## src/rtl/id_ex_if.sv

```systemverilog
// ID/EX stage bundle: decoded ID-side instruction going in, registered EX-side
// copy, the load-use stall request and the stall counter coming out.
interface id_ex_if #(
    parameter int DATA_W = 32,
    parameter int REG_AW = 5,
    parameter int CNT_W  = 16
);
    // ID side (driven by decode / control unit)
    logic [13:0]       id_ctrl;
    logic              id_valid;
    logic [DATA_W-1:0] id_pc4;
    logic [DATA_W-1:0] id_rs_data;
    logic [DATA_W-1:0] id_rt_data;
    logic [DATA_W-1:0] id_imm;
    logic [REG_AW-1:0] id_rs;
    logic [REG_AW-1:0] id_rt;
    logic [REG_AW-1:0] id_rd;
    logic [5:0]        id_funct;
    logic              flush;

    // EX side (driven by the pipeline register)
    logic [13:0]       ex_ctrl;
    logic              ex_valid;
    logic [DATA_W-1:0] ex_pc4;
    logic [DATA_W-1:0] ex_rs_data;
    logic [DATA_W-1:0] ex_rt_data;
    logic [DATA_W-1:0] ex_imm;
    logic [REG_AW-1:0] ex_rs;
    logic [REG_AW-1:0] ex_rt;
    logic [REG_AW-1:0] ex_rd;
    logic [5:0]        ex_funct;
    logic              stall;
    logic [CNT_W-1:0]  stall_cnt;

    // Upstream view: decode drives ID fields and observes EX state and stall
    modport master (
        output id_ctrl, id_valid, id_pc4, id_rs_data, id_rt_data, id_imm,
               id_rs, id_rt, id_rd, id_funct, flush,
        input  ex_ctrl, ex_valid, ex_pc4, ex_rs_data, ex_rt_data, ex_imm,
               ex_rs, ex_rt, ex_rd, ex_funct, stall, stall_cnt
    );

    // Pipeline-register view
    modport slave (
        input  id_ctrl, id_valid, id_pc4, id_rs_data, id_rt_data, id_imm,
               id_rs, id_rt, id_rd, id_funct, flush,
        output ex_ctrl, ex_valid, ex_pc4, ex_rs_data, ex_rt_data, ex_imm,
               ex_rs, ex_rt, ex_rd, ex_funct, stall, stall_cnt
    );
endinterface

```

## src/rtl/id_ex_stage.sv

```systemverilog
// ID/EX pipeline register with load-use hazard detection. A load in EX whose
// destination matches a source of the ID instruction stalls PC and IF/ID for
// one cycle and sends a bubble into EX; a flush also sends a bubble. Stall
// cycles are counted in a saturating counter.
module id_ex_stage #(
    parameter int DATA_W = 32,
    parameter int REG_AW = 5,
    parameter int CNT_W  = 16
) (
    input logic   clk,
    input logic   rst_n,
    id_ex_if.slave bus
);
    // Control word packing:
    // {RegDst,Jump[1:0],Branch[1:0],MemRead[1:0],MemtoReg,ALUOp[1:0],MemWrite[1:0],ALUSrc,RegWrite}
    localparam int MEMREAD_HI = 8;
    localparam int MEMREAD_LO = 7;

    localparam logic [CNT_W-1:0] CNT_MAX = '1;

    // Operand and index fields travel together and always load from ID.
    typedef struct packed {
        logic [DATA_W-1:0] pc4;
        logic [DATA_W-1:0] rs_data;
        logic [DATA_W-1:0] rt_data;
        logic [DATA_W-1:0] imm;
        logic [REG_AW-1:0] rs;
        logic [REG_AW-1:0] rt;
        logic [REG_AW-1:0] rd;
        logic [5:0]        funct;
    } payload_t;

    logic [13:0]      ex_ctrl_q,   ex_ctrl_d;
    logic             ex_valid_q,  ex_valid_d;
    payload_t         payload_q,   payload_d;
    logic [CNT_W-1:0] stall_cnt_q, stall_cnt_d;

    logic load_use;
    logic bubble;
    logic stall;

    // Hazard detection and next-state selection for the pipeline register.
    // The rt match is made even for I-types, whose rt is a destination; that
    // costs an occasional needless stall but never misses a real hazard.
    always_comb begin
        // NOTE: every signal gets a default before any branch so no path leaves it unassigned (no latch).
        load_use    = 1'b0;
        bubble      = 1'b0;
        stall       = 1'b0;
        ex_ctrl_d   = '0;
        ex_valid_d  = 1'b0;
        payload_d   = '0;
        stall_cnt_d = stall_cnt_q;

        load_use = ex_valid_q
                 & (ex_ctrl_q[MEMREAD_HI:MEMREAD_LO] != 2'b00)
                 & (payload_q.rt != '0)
                 & bus.id_valid
                 & ((payload_q.rt == bus.id_rs) | (payload_q.rt == bus.id_rt));

        // A flush kills the dependent instruction anyway, so no stall is needed.
        stall  = load_use & ~bus.flush;
        bubble = bus.flush | load_use;

        payload_d.pc4     = bus.id_pc4;
        payload_d.rs_data = bus.id_rs_data;
        payload_d.rt_data = bus.id_rt_data;
        payload_d.imm     = bus.id_imm;
        payload_d.rs      = bus.id_rs;
        payload_d.rt      = bus.id_rt;
        payload_d.rd      = bus.id_rd;
        payload_d.funct   = bus.id_funct;

        // An all-zero control word is a side-effect-free bubble.
        if (!bubble && bus.id_valid) begin
            ex_ctrl_d  = bus.id_ctrl;
            ex_valid_d = 1'b1;
        end

        if (stall && (stall_cnt_q != CNT_MAX)) begin
            stall_cnt_d = stall_cnt_q + 1'b1;
        end
    end

    // Pipeline register and stall counter; reset clears everything at once.
    always_ff @(posedge clk or negedge rst_n) begin
        if (!rst_n) begin
            ex_ctrl_q   <= '0;
            ex_valid_q  <= 1'b0;
            payload_q   <= '0;
            stall_cnt_q <= '0;
        end else begin
            // NOTE: non-blocking assignments so every register samples pre-edge values.
            ex_ctrl_q   <= ex_ctrl_d;
            ex_valid_q  <= ex_valid_d;
            payload_q   <= payload_d;
            stall_cnt_q <= stall_cnt_d;
        end
    end

    assign bus.ex_ctrl    = ex_ctrl_q;
    assign bus.ex_valid   = ex_valid_q;
    assign bus.ex_pc4     = payload_q.pc4;
    assign bus.ex_rs_data = payload_q.rs_data;
    assign bus.ex_rt_data = payload_q.rt_data;
    assign bus.ex_imm     = payload_q.imm;
    assign bus.ex_rs      = payload_q.rs;
    assign bus.ex_rt      = payload_q.rt;
    assign bus.ex_rd      = payload_q.rd;
    assign bus.ex_funct   = payload_q.funct;
    assign bus.stall      = stall;
    assign bus.stall_cnt  = stall_cnt_q;
endmodule
```

## src/flat_wrapper.sv

```systemverilog
// flat-port wrapper written by rule: the top's interface ports become plain ports
module id_ex_stage_flat 
#(
    parameter int DATA_W = 32,
    parameter int REG_AW = 5,
    parameter int CNT_W  = 16
)
  (clk, rst_n, bus_id_ctrl, bus_id_valid, bus_id_pc4, bus_id_rs_data, bus_id_rt_data, bus_id_imm, bus_id_rs, bus_id_rt, bus_id_rd, bus_id_funct, bus_flush, bus_ex_ctrl, bus_ex_valid, bus_ex_pc4, bus_ex_rs_data, bus_ex_rt_data, bus_ex_imm, bus_ex_rs, bus_ex_rt, bus_ex_rd, bus_ex_funct, bus_stall, bus_stall_cnt);
  id_ex_if #(.DATA_W(DATA_W), .REG_AW(REG_AW), .CNT_W(CNT_W)) bus_i ();
  input logic clk;
  input logic rst_n;
  input wire logic [$bits(bus_i.id_ctrl)-1:0] bus_id_ctrl;
  input wire logic [$bits(bus_i.id_valid)-1:0] bus_id_valid;
  input wire logic [$bits(bus_i.id_pc4)-1:0] bus_id_pc4;
  input wire logic [$bits(bus_i.id_rs_data)-1:0] bus_id_rs_data;
  input wire logic [$bits(bus_i.id_rt_data)-1:0] bus_id_rt_data;
  input wire logic [$bits(bus_i.id_imm)-1:0] bus_id_imm;
  input wire logic [$bits(bus_i.id_rs)-1:0] bus_id_rs;
  input wire logic [$bits(bus_i.id_rt)-1:0] bus_id_rt;
  input wire logic [$bits(bus_i.id_rd)-1:0] bus_id_rd;
  input wire logic [$bits(bus_i.id_funct)-1:0] bus_id_funct;
  input wire logic [$bits(bus_i.flush)-1:0] bus_flush;
  output wire logic [$bits(bus_i.ex_ctrl)-1:0] bus_ex_ctrl;
  output wire logic [$bits(bus_i.ex_valid)-1:0] bus_ex_valid;
  output wire logic [$bits(bus_i.ex_pc4)-1:0] bus_ex_pc4;
  output wire logic [$bits(bus_i.ex_rs_data)-1:0] bus_ex_rs_data;
  output wire logic [$bits(bus_i.ex_rt_data)-1:0] bus_ex_rt_data;
  output wire logic [$bits(bus_i.ex_imm)-1:0] bus_ex_imm;
  output wire logic [$bits(bus_i.ex_rs)-1:0] bus_ex_rs;
  output wire logic [$bits(bus_i.ex_rt)-1:0] bus_ex_rt;
  output wire logic [$bits(bus_i.ex_rd)-1:0] bus_ex_rd;
  output wire logic [$bits(bus_i.ex_funct)-1:0] bus_ex_funct;
  output wire logic [$bits(bus_i.stall)-1:0] bus_stall;
  output wire logic [$bits(bus_i.stall_cnt)-1:0] bus_stall_cnt;
  assign bus_i.id_ctrl = bus_id_ctrl;
  assign bus_i.id_valid = bus_id_valid;
  assign bus_i.id_pc4 = bus_id_pc4;
  assign bus_i.id_rs_data = bus_id_rs_data;
  assign bus_i.id_rt_data = bus_id_rt_data;
  assign bus_i.id_imm = bus_id_imm;
  assign bus_i.id_rs = bus_id_rs;
  assign bus_i.id_rt = bus_id_rt;
  assign bus_i.id_rd = bus_id_rd;
  assign bus_i.id_funct = bus_id_funct;
  assign bus_i.flush = bus_flush;
  assign bus_ex_ctrl = bus_i.ex_ctrl;
  assign bus_ex_valid = bus_i.ex_valid;
  assign bus_ex_pc4 = bus_i.ex_pc4;
  assign bus_ex_rs_data = bus_i.ex_rs_data;
  assign bus_ex_rt_data = bus_i.ex_rt_data;
  assign bus_ex_imm = bus_i.ex_imm;
  assign bus_ex_rs = bus_i.ex_rs;
  assign bus_ex_rt = bus_i.ex_rt;
  assign bus_ex_rd = bus_i.ex_rd;
  assign bus_ex_funct = bus_i.ex_funct;
  assign bus_stall = bus_i.stall;
  assign bus_stall_cnt = bus_i.stall_cnt;
  id_ex_stage #(.DATA_W(DATA_W), .REG_AW(REG_AW), .CNT_W(CNT_W)) u_core (.clk(clk), .rst_n(rst_n), .bus(bus_i));
endmodule
```

## config.mk

```make
export PLATFORM = asap7
export DESIGN_NAME = id_ex_stage_flat
export DESIGN_NICKNAME = d
export VERILOG_FILES = /design/src/rtl/id_ex_if.sv /design/src/rtl/id_ex_stage.sv /design/src/flat_wrapper.sv
export SDC_FILE = /design/constraint.sdc
export NUM_CORES = 1
export LEC_CHECK = 0
export BUFFER_PORTS_ARGS = -buffer_cell BUFx2_ASAP7_75t_R
export CAP_MARGIN = 30
export CORE_MARGIN = 1.2
export CORE_UTILIZATION = 40
export CORNER = WC
export DETAILED_ROUTE_END_ITERATION = 7
export PLACE_DENSITY = 0.74
export SYNTH_ARGS = -nofsm -noshare
export SYNTH_HDL_FRONTEND = slang
export SYNTH_SLANG_ARGS = --single-unit
```

## constraint.sdc

```tcl
# times in ps, capacitances in fF
create_clock -name clk -period 430 [get_ports clk]
set_input_delay 64.5 -clock clk [delete_from_list [all_inputs] [get_ports clk]]
set_output_delay 64.5 -clock clk [all_outputs]
set_load 1 [all_outputs]
```

## asap7_excerpts/config.mk

```make
# Excerpt of asap7/config.mk
# A value set with ?= is a default, which the design's own settings replace.
export DONT_USE_CELLS          = *x1p*_ASAP7* *xp*_ASAP7*
export DONT_USE_CELLS          += SDF* ICG*
export MIN_ROUTING_LAYER       ?= M2
export MIN_CLK_ROUTING_LAYER   ?= M4
export MAX_ROUTING_LAYER       ?= M7
```

## asap7_excerpts/tech.lef

```lef
# Excerpt of asap7/lef/asap7_tech_1x_201209.lef
LAYER M2
  TYPE ROUTING ;
  DIRECTION HORIZONTAL ;
  WIDTH 0.018 ;
  PITCH 0.045 0.036 ;
END M2
LAYER M3
  TYPE ROUTING ;
  DIRECTION VERTICAL ;
  PITCH 0.036 ;
  WIDTH 0.018 ;
END M3
LAYER M4
  TYPE ROUTING ;
  DIRECTION HORIZONTAL ;
  PITCH 0.048 ;
  WIDTH 0.024 ;
END M4
LAYER M5
  TYPE ROUTING ;
  DIRECTION VERTICAL ;
  PITCH 0.048 ;
  WIDTH 0.024 ;
END M5
LAYER M6
  TYPE ROUTING ;
  DIRECTION HORIZONTAL ;
  PITCH 0.064 ;
  WIDTH 0.032 ;
END M6
LAYER M7
  TYPE ROUTING ;
  DIRECTION VERTICAL ;
  PITCH 0.064 ;
  WIDTH 0.032 ;
  TYPE ROUTING ;
  DIRECTION VERTICAL ;
END M7
# Excerpt of asap7/lef/asap7sc7p5t_28_R_1x_220121a.lef
SITE asap7sc7p5t
  CLASS CORE ;
  SIZE 0.054 BY 0.270 ;
END asap7sc7p5t
```

## asap7_excerpts/setRC.tcl

```tcl
# Excerpt of asap7/setRC.tcl
# kohm/um and fF/um, for estimates until the routed wires are extracted.
set_layer_rc -layer M2 -resistance 4.62311E-02 -capacitance 1.84542E-01
set_layer_rc -layer M3 -resistance 3.63251E-02 -capacitance 1.53955E-01
set_layer_rc -layer M4 -resistance 2.03083E-02 -capacitance 1.89434E-01
set_layer_rc -layer M5 -resistance 1.93005E-02 -capacitance 1.71593E-01
set_layer_rc -layer M6 -resistance 1.18619E-02 -capacitance 1.76146E-01
set_layer_rc -layer M7 -resistance 1.25311E-02 -capacitance 1.47030E-01
set_wire_rc -signal -resistance 3.23151E-02 -capacitance 1.73323E-01
set_wire_rc -clock -resistance 5.13971E-02 -capacitance 1.44549E-01
```

## asap7_excerpts/cells.lib

```liberty
/* An excerpt, not the whole library; the values are those that the flow read. Cells: for some kinds
   of gate, the type with the most instances after synthesis of run 1. Some cells of the worst setup
   path after synthesis of run 1 are included. Delay tables are given for some arcs of that path.
   Where several tables fit an arc's edges, the slowest sets its delay; tables that set no delay on
   this path are left out. Units and nominal conditions, the same in each file, are given once.
   Everything else is left out. */
/* asap7/lib/NLDM/asap7sc7p5t_AO_RVT_SS_nldm_211120.lib.gz */
library (asap7sc7p5t_AO_RVT_SS_nldm_211120) {
  delay_model : table_lookup;
  capacitive_load_unit (1,ff);
  leakage_power_unit : "1pW";
  time_unit : "1ps";
  voltage_unit : "1V";
  input_threshold_pct_fall : 50;
  input_threshold_pct_rise : 50;
  nom_temperature : 100;
  nom_voltage : 0.63;
  output_threshold_pct_fall : 50;
  output_threshold_pct_rise : 50;
  slew_lower_threshold_pct_fall : 10;
  slew_lower_threshold_pct_rise : 10;
  slew_upper_threshold_pct_fall : 90;
  slew_upper_threshold_pct_rise : 90;
  operating_conditions (PVT_0P63V_100C) {
    process : 1;
    temperature : 100;
    voltage : 0.63;
  }
  lu_table_template (delay_template_7x7_x1) {
    variable_1 : input_net_transition;
    variable_2 : total_output_net_capacitance;
  }
  cell (AO21x2_ASAP7_75t_R) {
    area : 0.10206;
    pin (Y) {
      direction : output;
      function : "(A1 * A2) + (B)";
      max_capacitance : 92.16;
      timing () {
        related_pin : "B";
        timing_sense : positive_unate;
        timing_type : combinational;
        when : "(!A1 * A2)";
        cell_fall (delay_template_7x7_x1) {
          index_1 ("5, 10, 20, 40, 80, 160, 320");
          index_2 ("1.44, 2.88, 5.76, 11.52, 23.04, 46.08, 92.16");
          values ( \
            "38.4399, 43.774, 52.4978, 67.6541, 96.1192, 152.075, 263.587", \
            "39.7375, 45.0613, 53.7826, 68.9471, 97.401, 153.363, 264.876", \
            "42.0918, 47.4237, 56.1538, 71.3187, 99.7846, 155.75, 267.265", \
            "47.041, 52.3515, 61.021, 76.1931, 104.68, 160.657, 272.171", \
            "55.139, 60.6641, 69.5806, 84.8818, 113.386, 169.338, 280.856", \
            "67.0131, 72.8792, 82.3172, 97.9079, 126.645, 182.825, 294.26", \
            "83.2722, 89.7099, 99.6543, 115.884, 145.045, 201.709, 312.868" \
          );
        }
      }
    }
    pin (A1) {
      direction : input;
      capacitance : 0.514953;
    }
    pin (A2) {
      direction : input;
      capacitance : 0.529686;
    }
    pin (B) {
      direction : input;
      capacitance : 0.530288;
    }
  }
}
/* asap7/lib/NLDM/asap7sc7p5t_INVBUF_RVT_SS_nldm_220122.lib.gz */
library (asap7sc7p5t_INVBUF_RVT_SS_nldm_211120) {
  cell (INVx1_ASAP7_75t_R) {
    area : 0.04374;
    leakage_power () {
      value : 707.158;
    }
    pin (Y) {
      direction : output;
      function : "!A";
      max_capacitance : 46.08;
    }
    pin (A) {
      direction : input;
      capacitance : 0.578766;
    }
  }
}
/* asap7/lib/NLDM/asap7sc7p5t_SEQ_RVT_SS_nldm_220123.lib */
library (asap7sc7p5t_SEQ_RVT_SS_nldm_220123) {
  cell (DFFASRHQNx1_ASAP7_75t_R) {
    area : 0.37908;
    leakage_power () {
      value : 4004.39;
    }
    pin (QN) {
      direction : output;
      function : "IQN";
      max_capacitance : 46.08;
    }
    pin (CLK) {
      direction : input;
      capacitance : 0.433982;
    }
    pin (D) {
      direction : input;
      capacitance : 0.527811;
    }
    pin (RESETN) {
      direction : input;
      capacitance : 0.704025;
    }
    pin (SETN) {
      direction : input;
      capacitance : 1.02641;
    }
    ff (IQN,IQNN) {
      clear : "!SETN";
      clocked_on : "CLK";
      next_state : "!D";
      preset : "!RESETN";
    }
  }
}
/* asap7/lib/NLDM/asap7sc7p5t_SIMPLE_RVT_SS_nldm_211120.lib.gz */
library (asap7sc7p5t_SIMPLE_RVT_SS_nldm_211120) {
  lu_table_template (delay_template_7x7_x1) {
    variable_1 : input_net_transition;
    variable_2 : total_output_net_capacitance;
  }
  cell (AND2x2_ASAP7_75t_R) {
    area : 0.08748;
    leakage_power () {
      value : 2258.46;
    }
    pin (Y) {
      direction : output;
      function : "(A * B)";
      max_capacitance : 92.16;
    }
    pin (A) {
      direction : input;
      capacitance : 0.447496;
    }
    pin (B) {
      direction : input;
      capacitance : 0.490388;
    }
  }
  cell (OR4x1_ASAP7_75t_R) {
    area : 0.10206;
    pin (Y) {
      direction : output;
      function : "(A) + (B) + (C) + (D)";
      max_capacitance : 46.08;
      timing () {
        related_pin : "C";
        timing_sense : positive_unate;
        timing_type : combinational;
        cell_fall (delay_template_7x7_x1) {
          index_1 ("5, 10, 20, 40, 80, 160, 320");
          index_2 ("0.72, 1.44, 2.88, 5.76, 11.52, 23.04, 46.08");
          values ( \
            "55.8305, 62.1563, 72.2673, 88.9718, 118.536, 174.891, 286.385", \
            "56.8317, 63.1459, 73.2411, 89.9646, 119.531, 175.885, 287.384", \
            "58.7006, 65.0076, 75.1061, 91.827, 121.428, 177.756, 289.253", \
            "62.1578, 68.4598, 78.5703, 95.2756, 124.853, 181.19, 292.716", \
            "68.5641, 74.97, 85.1382, 101.969, 131.607, 187.915, 299.43", \
            "77.4539, 84.1589, 94.863, 112.248, 142.525, 199.155, 310.546", \
            "92.0786, 99.2649, 110.555, 128.498, 159.276, 216.44, 328.729" \
          );
        }
      }
    }
    pin (A) {
      direction : input;
      capacitance : 0.553988;
    }
    pin (B) {
      direction : input;
      capacitance : 0.50988;
    }
    pin (C) {
      direction : input;
      capacitance : 0.505853;
    }
    pin (D) {
      direction : input;
      capacitance : 0.524946;
    }
  }
  cell (XNOR2x1_ASAP7_75t_R) {
    area : 0.17496;
    pin (Y) {
      direction : output;
      function : "(A * B) + (!A * !B)";
      max_capacitance : 46.08;
      timing () {
        related_pin : "B";
        timing_sense : negative_unate;
        timing_type : combinational;
        when : "!A";
        cell_rise (delay_template_7x7_x1) {
          index_1 ("5, 10, 20, 40, 80, 160, 320");
          index_2 ("0.72, 1.44, 2.88, 5.76, 11.52, 23.04, 46.08");
          values ( \
            "14.7388, 19.4558, 28.696, 46.9936, 83.4656, 156.255, 301.836", \
            "16.0648, 20.7886, 30.0846, 48.3892, 84.8596, 157.716, 303.252", \
            "18.6137, 23.3377, 32.6307, 50.9485, 87.4187, 160.209, 305.742", \
            "22.6811, 28.1263, 37.6479, 56.0862, 92.6473, 165.381, 310.882", \
            "28.1517, 34.8393, 46.4189, 66.2079, 102.768, 175.481, 321.024", \
            "35.5473, 43.8451, 58.4673, 82.4853, 123.197, 195.044, 341.561", \
            "45.4114, 56.3098, 74.9241, 105.14, 154.272, 236.759, 383.023" \
          );
        }
      }
    }
    pin (A) {
      direction : input;
      capacitance : 1.3931;
    }
    pin (B) {
      direction : input;
      capacitance : 1.40192;
    }
  }
}
```

The excerpt's cells in the synthesized netlist of run 1
{ "synth_cell_usage": {"columns": ["cell_type", "count", "total_area_um2"], "rows": [
  ["INVx1", 183, 8.004],
  ["DFFASRHQNx1", 180, 68.234],
  ["AND2x2", 16, 1.400],
  ["OR4x1", 13, 1.327],
  ["XNOR2x1", 9, 1.575],
  ["AO21x2", 1, 0.102],
  ["other types (15)", 46, 5.628],
  ["all cells", 448, 86.270]
]} }

Worst setup path after synthesis of run 1, arc by arc
OpenSTA, ideal clock, no wires.
{ "synth_launch": {"kind": "flip-flop to flip-flop", "launch_clk_at_ps": 0.0} }
{ "synth_path_arcs": {"columns": ["cell_type", "pins", "edges", "input_slew_ps", "fanout", "load_cap_fF", "cell_delay_ps", "t_out_ps"], "rows": [
  ["DFFASRHQNx1", "CLK->QN", "rise->fall", 0.0, 4, 2.58, 99.1, 99.1],
  ["AND5x1", "E->Y", "fall->fall", 57.0, 1, 0.51, 51.2, 150.3],
  ["OR4x1", "C->Y", "fall->fall", 12.6, 5, 3.13, 75.2, 225.5],
  ["AO21x2", "B->Y", "fall->fall", 46.5, 4, 2.53, 52.4, 277.9],
  ["BUFx6f", "A->Y", "fall->fall", 23.7, 10, 5.09, 32.7, 310.6],
  ["OR5x1", "E->Y", "fall->fall", 16.0, 1, 1.40, 79.7, 390.3],
  ["XNOR2x1", "B->Y", "fall->rise", 34.0, 1, 0.53, 20.1, 410.3]
]} }
{ "synth_capture": {"arrival_ps": 410.3, "required_ps": 392.4, "slack_ps": -17.9} }

==> results.toml, run 1 <==
[critical_path]
worstPathRequired_ps = 366
crit_path_end_kind = "output pin"
criticalPathCategory = "reg -> out"
cp_max_fo = 3
startpoint_type = "flip-flop"
crit_arrival_ps = 465

[sta]
fin_ws_ps = -99.3
report.final.slew_viol_count = 0
achievable-frequency_mhz = 1890
skew_ps = 11.2
worst_slew_pin_slew_ps = 127
setup-violations-final = 32
fin_worst_hold_slack_ps = 14.4
timing.max_slew.rel_slack_pct = 60.3
final_critical_delay_including_setup_and_external_delays_ps = 529
rsz_0062_raised_after_global_routing = "yes"
post-route-period-util_pct = 123
final_hold_violations = 0

[power]
power.leakage_uw = 1.63
cellPowerDensity_nw_per_um2 = 4740
irDropWorstVdd_mv = 2.66
power_uw = 788

[grt]
grt_max_degree = 87
grt_pass1_vias = 7512
grt-ovfl-total = 0
wire_length_of_the_first_global_routing_pass_mm = 3.96
track_usage_pct = 11.1

[floorplan]
placementRows = 53
die_y_um = 17.1
die_area_um2 = 292
design.portCount = 348
core_area_um2 = 209
die_w_um = 17.1
initial_core_util_pct = 41.2

[routing]
vias_per_cell = 5.57
detail_route.iter0.violations = 178
m2Wirelength_um = 856
detail_route.first_pass.iterations = 4
via_count_of_the_routed_design = 9014
routedWlPerCell_um = 2.08
route.detailed.drc = 0
detailroute.wirelength.m4_um = 593
wl_m3_mm = 1.72
antenna_left = 0
wirelength_mm = 3.37

[cells_and_area]
instances_no_fill = 1618
area_growth_syn_to_fin_pct = 92.7
num-fill-cells = 685
antenna_cells_inserted = 0
final_layout_size_suffix_gt1_share_pct = 61.2
finish.net_count = 1666

[placed_design]
place_worst_setup_slack_ps = -14.2
dp_cells = 1097
globalplace.congestion = 0.576
detailed_place_hpwl_mm = 1.80
number_of_input_and_output_port_buffers_inserted = 347

[synthesis]
mappedNetlistArea_um2 = 86.3
synth_seq_cells = 180
synth_top_cell_by_area = "DFFASRHQNx1_ASAP7_75t_R"
synth_top_area_share_pct = 79.1
synthDistinctLibCells = 21
syn_inst = 448
post-synth-top-count-cell = "INVx1_ASAP7_75t_R"
ys.flop_type = "DFFASRHQNx1_ASAP7_75t_R"
async_flop_share_pct = 100
synth.avg_cell_area_um2 = 0.193
yosysWarningCount = 1
synth.area.top_cells = "DFFASRHQNx1_ASAP7_75t_R (79%), INVx1_ASAP7_75t_R (9.3%), XNOR2x2_ASAP7_75t_R (2.8%), XNOR2x1_ASAP7_75t_R (1.8%), AND2x2_ASAP7_75t_R (1.6%)"
synth_top_cells_by_count = "INVx1_ASAP7_75t_R (183), DFFASRHQNx1_ASAP7_75t_R (180), AND2x2_ASAP7_75t_R (16), XNOR2x2_ASAP7_75t_R (15), OR4x1_ASAP7_75t_R (13)"
synth-seq-area-share_pct = 79.1

[status]
violations_in_the_final_reports = "setup timing"
run_status = "complete, but fails checks"

[clock_network]
cts_buffer_depth = 2
worst_skew_late_latency_ps = 127
clockRootBuffer = "BUFx4_ASAP7_75t_R"
clock_tree_from_tritoncts = "built"
htreeDepth = 4
clkTransAtPathRegs_ps = 30
cts_buffers = 17
cts_sinks = 180

[job]
max_cap_violations = 0

[hold_path]
min-delay-path-class = "in -> reg"
[metrics by stage]
stage | instance area, um^2 | util, % | setup TNS (ps)
finish | 166 | 79.4 | -2160
global route | 166 | 79.4 | -2375
CTS | 148 | 70.5 | -1755
detailed placement | 124 | 59.2 | -114
global placement | 124 | 59.2 | -38.1
floorplan | 94.2 | - | -15.0
[what timing repair did]
action	in CTS	in global routing
hold buffers	228	252
gates cloned	2	0
hold endpoints to repair	244	245
pin swaps	12	3
setup buffers	7	1
gates resized for setup	13	5
setup endpoints to repair	26	33
[path summary, 6_finish.rpt]
| path | slack, ps | startpoint | depth (start not counted) | to |
|---|---|---|---|---|
| max reg2reg | -95 | u_core.bus.ex_rt[2]$_DFF_PN0_ | 9 | u_core.bus.stall_cnt[8]$_DFFE_PN0P_ |
| max | -99 | u_core.bus.ex_rt[2]$_DFF_PN0_ | 6 | bus_stall |
| min | 14 | bus_id_imm[1] | 4 | u_core.bus.ex_imm[1]$_DFF_PN0_ |
| min in group asynchronous | 20 | rst_n | 4 | u_core.bus.ex_pc4[25]$_DFF_PN0_ |
| max in group asynchronous | 284 | rst_n | 5 | u_core.bus.ex_rt_data[1]$_DFF_PN0_ |
| min reg2reg | 107 | u_core.bus.stall_cnt[14]$_DFFE_PN0P_ | 2 | u_core.bus.stall_cnt[15]$_DFFE_PN0P_ |
[kinds of logic (layout without fill, tap and decap cells)]
| family | after synthesis | in the layout | share of synthesized area, % |
|---|---|---|---|
| compound gates | 5 | 6 | 0.642 |
| simple gates | 51 | 51 | 5.86 |
| buf+inv | 187 | 1071 | 9.73 |
| xor+xnor | 24 | 24 | 4.61 |
| other cells | 1 | 180 | 0.0507 |
| flops | 180 | 180 | 79.1 |
[critical path: stages (launching register included)]
cell and delay [ps]:
DFFASRHQNx1_ASAP7_75t_R 115, BUFx3_ASAP7_75t_R 44, AND5x1_ASAP7_75t_R 34, OR4x1_ASAP7_75t_R 59
BUFx3_ASAP7_75t_R 35, NOR3x1_ASAP7_75t_R 19, BUFx3_ASAP7_75t_R 32
[layout make-up]
cell class | count | area, um^2 | share of cell area [%]
repair buffers | 856 | 63.4 | 38.1
multi-input cells | 81 | 9.77 | 5.88
flip-flops and latches | 180 | 68.2 | 41.0
inverters | 183 | 8.00 | 4.81
clock inverters | 13 | 2.26 | 1.36
well taps | 106 | 3.09 | 1.86
tie cells | 180 | 7.87 | 4.74
clock buffers | 19 | 3.65 | 2.19
[per-layer routing]
metal	global-route usage, %	part of all wire [%]
M7	0	0
M6	0	0
M5	4.90	5.8
M4	6.46	18
M3	23.4	51
M2	19.8	25
[power breakdown]
| part | internal (uW) | switching, uW |
|---|---|---|
| clock | 154 | 163 |
| sequential | 313 | 7.43 |
| combinational | 85.0 | 64.0 |
[registers in the layout (all words and copies together), names as in the netlist, 5 cells and up]
register / flops
u_core.bus.ex_imm: 32
u_core.bus.ex_pc4: 32
u_core.bus.ex_rs_data: 32
u_core.bus.ex_rt_data: 32
u_core.bus.stall_cnt: 16
u_core.bus.ex_ctrl: 14
u_core.bus.ex_funct: 6
u_core.bus.ex_rd: 5
u_core.bus.ex_rs: 5
u_core.bus.ex_rt: 5
[cells in the final DEF, fill, tap and decap left out, types with 2 or more instances in the layout]
cell type and n:
AND2x2_ASAP7_75t_R 15, BUFx10_ASAP7_75t_R 17, BUFx12f_ASAP7_75t_R 2, BUFx2_ASAP7_75t_R 840, BUFx3_ASAP7_75t_R 8, BUFx5_ASAP7_75t_R 3
BUFx6f_ASAP7_75t_R 2, BUFx8_ASAP7_75t_R 2, CKINVDCx6p67_ASAP7_75t_R 3, DFFASRHQNx1_ASAP7_75t_R 180, INVx1_ASAP7_75t_R 183, INVx4_ASAP7_75t_R 4
INVx5_ASAP7_75t_R 2, NOR3x1_ASAP7_75t_R 2, OA211x2_ASAP7_75t_R 2, OAI21x1_ASAP7_75t_R 2, OR2x2_ASAP7_75t_R 2, OR3x1_ASAP7_75t_R 7
OR4x1_ASAP7_75t_R 13, OR5x1_ASAP7_75t_R 8, TIEHIx1_ASAP7_75t_R 180, XNOR2x1_ASAP7_75t_R 9, XNOR2x2_ASAP7_75t_R 15
(Power assumes the default switching activity.)
==> inputs of run 2 (changes only) <==
==> constraint.sdc (replaced) <==
# times in ps, capacitances in fF
create_clock -name clk -period 430 [get_ports clk]
set_input_delay 86 -clock clk [delete_from_list [all_inputs] [get_ports clk]]
set_output_delay 86 -clock clk [all_outputs]
set_load 1 [all_outputs]
==> run 2 against run 1 <==
Net effect: the flow still finishes with violations (setup timing); combinational power down 15%; sequential cell count unchanged; count of clock-buffer cells in the layout unchanged; register-to-register slack worse by 6 ps; core utilization down 5.7 points; power down 2.1%; design area down 7.2%; routed wire length down 15%; first-iteration DRC count down 13%; via count down 13%; setup slack worse by 30 ps; clock skew down 0.13 ps.
==> results.toml, run 2 (same netlist as run 1, synthesis figures left out) <==
[status]
run_status = "complete, but fails checks"
violations_in_the_final_reports = "setup timing"

[grt]
grt_pass1_vias = 7238
grt_max_degree = 79
grt-ovfl-total = 0
track_usage_pct = 10.4
wire_length_of_the_first_global_routing_pass_mm = 3.73

[placed_design]
detailed_place_hpwl_mm = 1.80
dp_cells = 1098
number_of_input_and_output_port_buffers_inserted = 347
globalplace.congestion = 0.562

[routing]
detail_route.iter0.violations = 154
vias_per_cell = 5.37
routedWlPerCell_um = 1.97
antenna_left = 0
detail_route.first_pass.iterations = 4
via_count_of_the_routed_design = 7802
wirelength_mm = 2.87
route.detailed.drc = 0

[sta]
fin_ws_ps = -129
final_total_negative_setup_slack_ps = -2544
worst_slew_pin_slew_ps = 228
rsz_0062_raised_after_global_routing = "yes"
achievable-frequency_mhz = 1790
setup-violations-final = 32
skew_ps = 11.0
final_critical_delay_including_setup_and_external_delays_ps = 559
fin_worst_hold_slack_ps = 10.3
post-route-period-util_pct = 130
timing.max_slew.rel_slack_pct = 28.9
report.final.slew_viol_count = 0
final_hold_violations = 0

[power]
cellPowerDensity_nw_per_um2 = 5000
power_uw = 771
irDropWorstVdd_mv = 3.15
power.leakage_uw = 1.48

[critical_path]
criticalPathCategory = "reg -> out"
crit_arrival_ps = 473
worst_r2r_endpoint = "u_core.bus.stall_cnt[13]$_DFFE_PN0P_"
cp_max_fo = 4
crit_path_end_kind = "output pin"
worst_setup_path_endpoint = "bus_stall"
setup_slack_of_the_worst_register_to_register_path_ps = -101
startpoint_of_the_worst_setup_timing_path = "u_core.bus.ex_rt[0]$_DFF_PN0_"
worstPathRequired_ps = 344
startpoint_type = "flip-flop"
timing.reg2reg.worst_path_depth = 8
worstReg2RegStart = "u_core.bus.ex_rt[4]$_DFF_PN0_"

[clock_network]
worst_skew_late_latency_ps = 126
clkTransAtPathRegs_ps = 28
clock_tree_from_tritoncts = "built"
cts_sinks = 180
htreeDepth = 4
cts_buffers = 17
clockRootBuffer = "BUFx4_ASAP7_75t_R"
cts_buffer_depth = 2

[cells_and_area]
multi_input_comb_area_um2 = 9.80
layout.core_utilization_pct = 73.6
antenna_cells_inserted = 0
num-fill-cells = 826
instances_no_fill = 1454
most-common-layout-cells = "BUFx2_ASAP7_75t_R (676), INVx1_ASAP7_75t_R (182), DFFASRHQNx1_ASAP7_75t_R (180), TIEHIx1_ASAP7_75t_R (180), BUFx10_ASAP7_75t_R (16)"
layout_commonest_cell = "BUFx2_ASAP7_75t_R"
area_growth_syn_to_fin_pct = 78.8
register_area_um2 = 68.2
final_layout_size_suffix_gt1_share_pct = 56.5
finish.net_count = 1502

[floorplan]
initial_core_util_pct = 41.2
core_area_um2 = 209
die_area_um2 = 292
placementRows = 53
design.portCount = 348
die_y_um = 17.1
die_w_um = 17.1

[job]
max_cap_violations = 0

[hold_path]
min-delay-path-class = "in -> reg"
## run 2: cell types whose count changed in the layout (fill, tap and decap cells not counted), moves of 2 or more
cell	before	now
INVx8_ASAP7_75t_R	1	3
BUFx3_ASAP7_75t_R	8	10
BUFx2_ASAP7_75t_R	840	676
INVx5_ASAP7_75t_R	2	5
CKINVDCx6p67_ASAP7_75t_R	3	1
BUFx5_ASAP7_75t_R	3	0
INVx4_ASAP7_75t_R	4	0
## run 2: cell type report
cell class,instances,area share [%]
tie cells,180,5.10
flip-flops and latches,180,44.2
repair buffers,692,33.3
well taps,106,2.00
clock inverters,13,1.43
clock buffers,19,2.41
multi-input cells,81,6.35
inverters,183,5.20
## run 2: critical path, stage by stage, from the launching register on
cell and delay (ps):
DFFASRHQNx1_ASAP7_75t_R 113, XNOR2x2_ASAP7_75t_R 67, OR5x1_ASAP7_75t_R 75, AND2x6_ASAP7_75t_R 40, NOR3x1_ASAP7_75t_R 20, BUFx3_ASAP7_75t_R 32
## run 2: timing repair
action	CTS	global route
endpoints found under the hold margin	234	120
cloned	1	1
setup buffers	6	3
endpoints found under the setup margin	28	33
resized for setup	17	5
hold buffers	228	87
pin swaps	13	6
## run 2: worst min-delay path by stage
stage / endpoint / slack, ps / cells after the start / startpoint
final: u_core.bus.ex_imm[13]$_DFF_PN0_ / 10 / 3 / bus_id_imm[13]
after global routing: u_core.bus.ex_imm[13]$_DFF_PN0_ / 2 / 3 / bus_id_imm[13]
after CTS: u_core.bus.ex_rt_data[15]$_DFF_PN0_ / -42 / 1 / bus_id_rt_data[15]
after detailed placement: u_core.bus.ex_rs_data[5]$_DFF_PN0_ / 93 / 1 / bus_id_rs_data[5]
after global placement: u_core.bus.ex_imm[2]$_DFF_PN0_ / 93 / 1 / bus_id_imm[2]
after floorplan: u_core.bus.ex_ctrl[0]$_DFF_PN0_ / 58 / 0 / rst_n
## run 2: metrics by stage
step                      cell area (um^2)  worst slack (ps)
after floorplan                       94.2             -10.7
after global placement                 124             -9.70
after detailed placement               124             -13.0
after CTS                              148              -122
after global routing                   154              -144
final                                  154              -129
## run 2: routing by layer
metal / global-route usage, % / wire [um] / vias to the layer above
M2: 18.9 / 766 / 4026
M4: 6.97 / 485 / 182
M5: 4.12 / 178 / 0
M6: 0 / 0 / 0
M1: - / - / 2818
M7: 0 / 0 / -
M3: 21.3 / 1430 / 776
## run 2: power breakdown
part	switching [uW]	internal, uW
Sequential	6.84	313
Combinational	56.2	70.2
Clock	164	160
Total	227	543
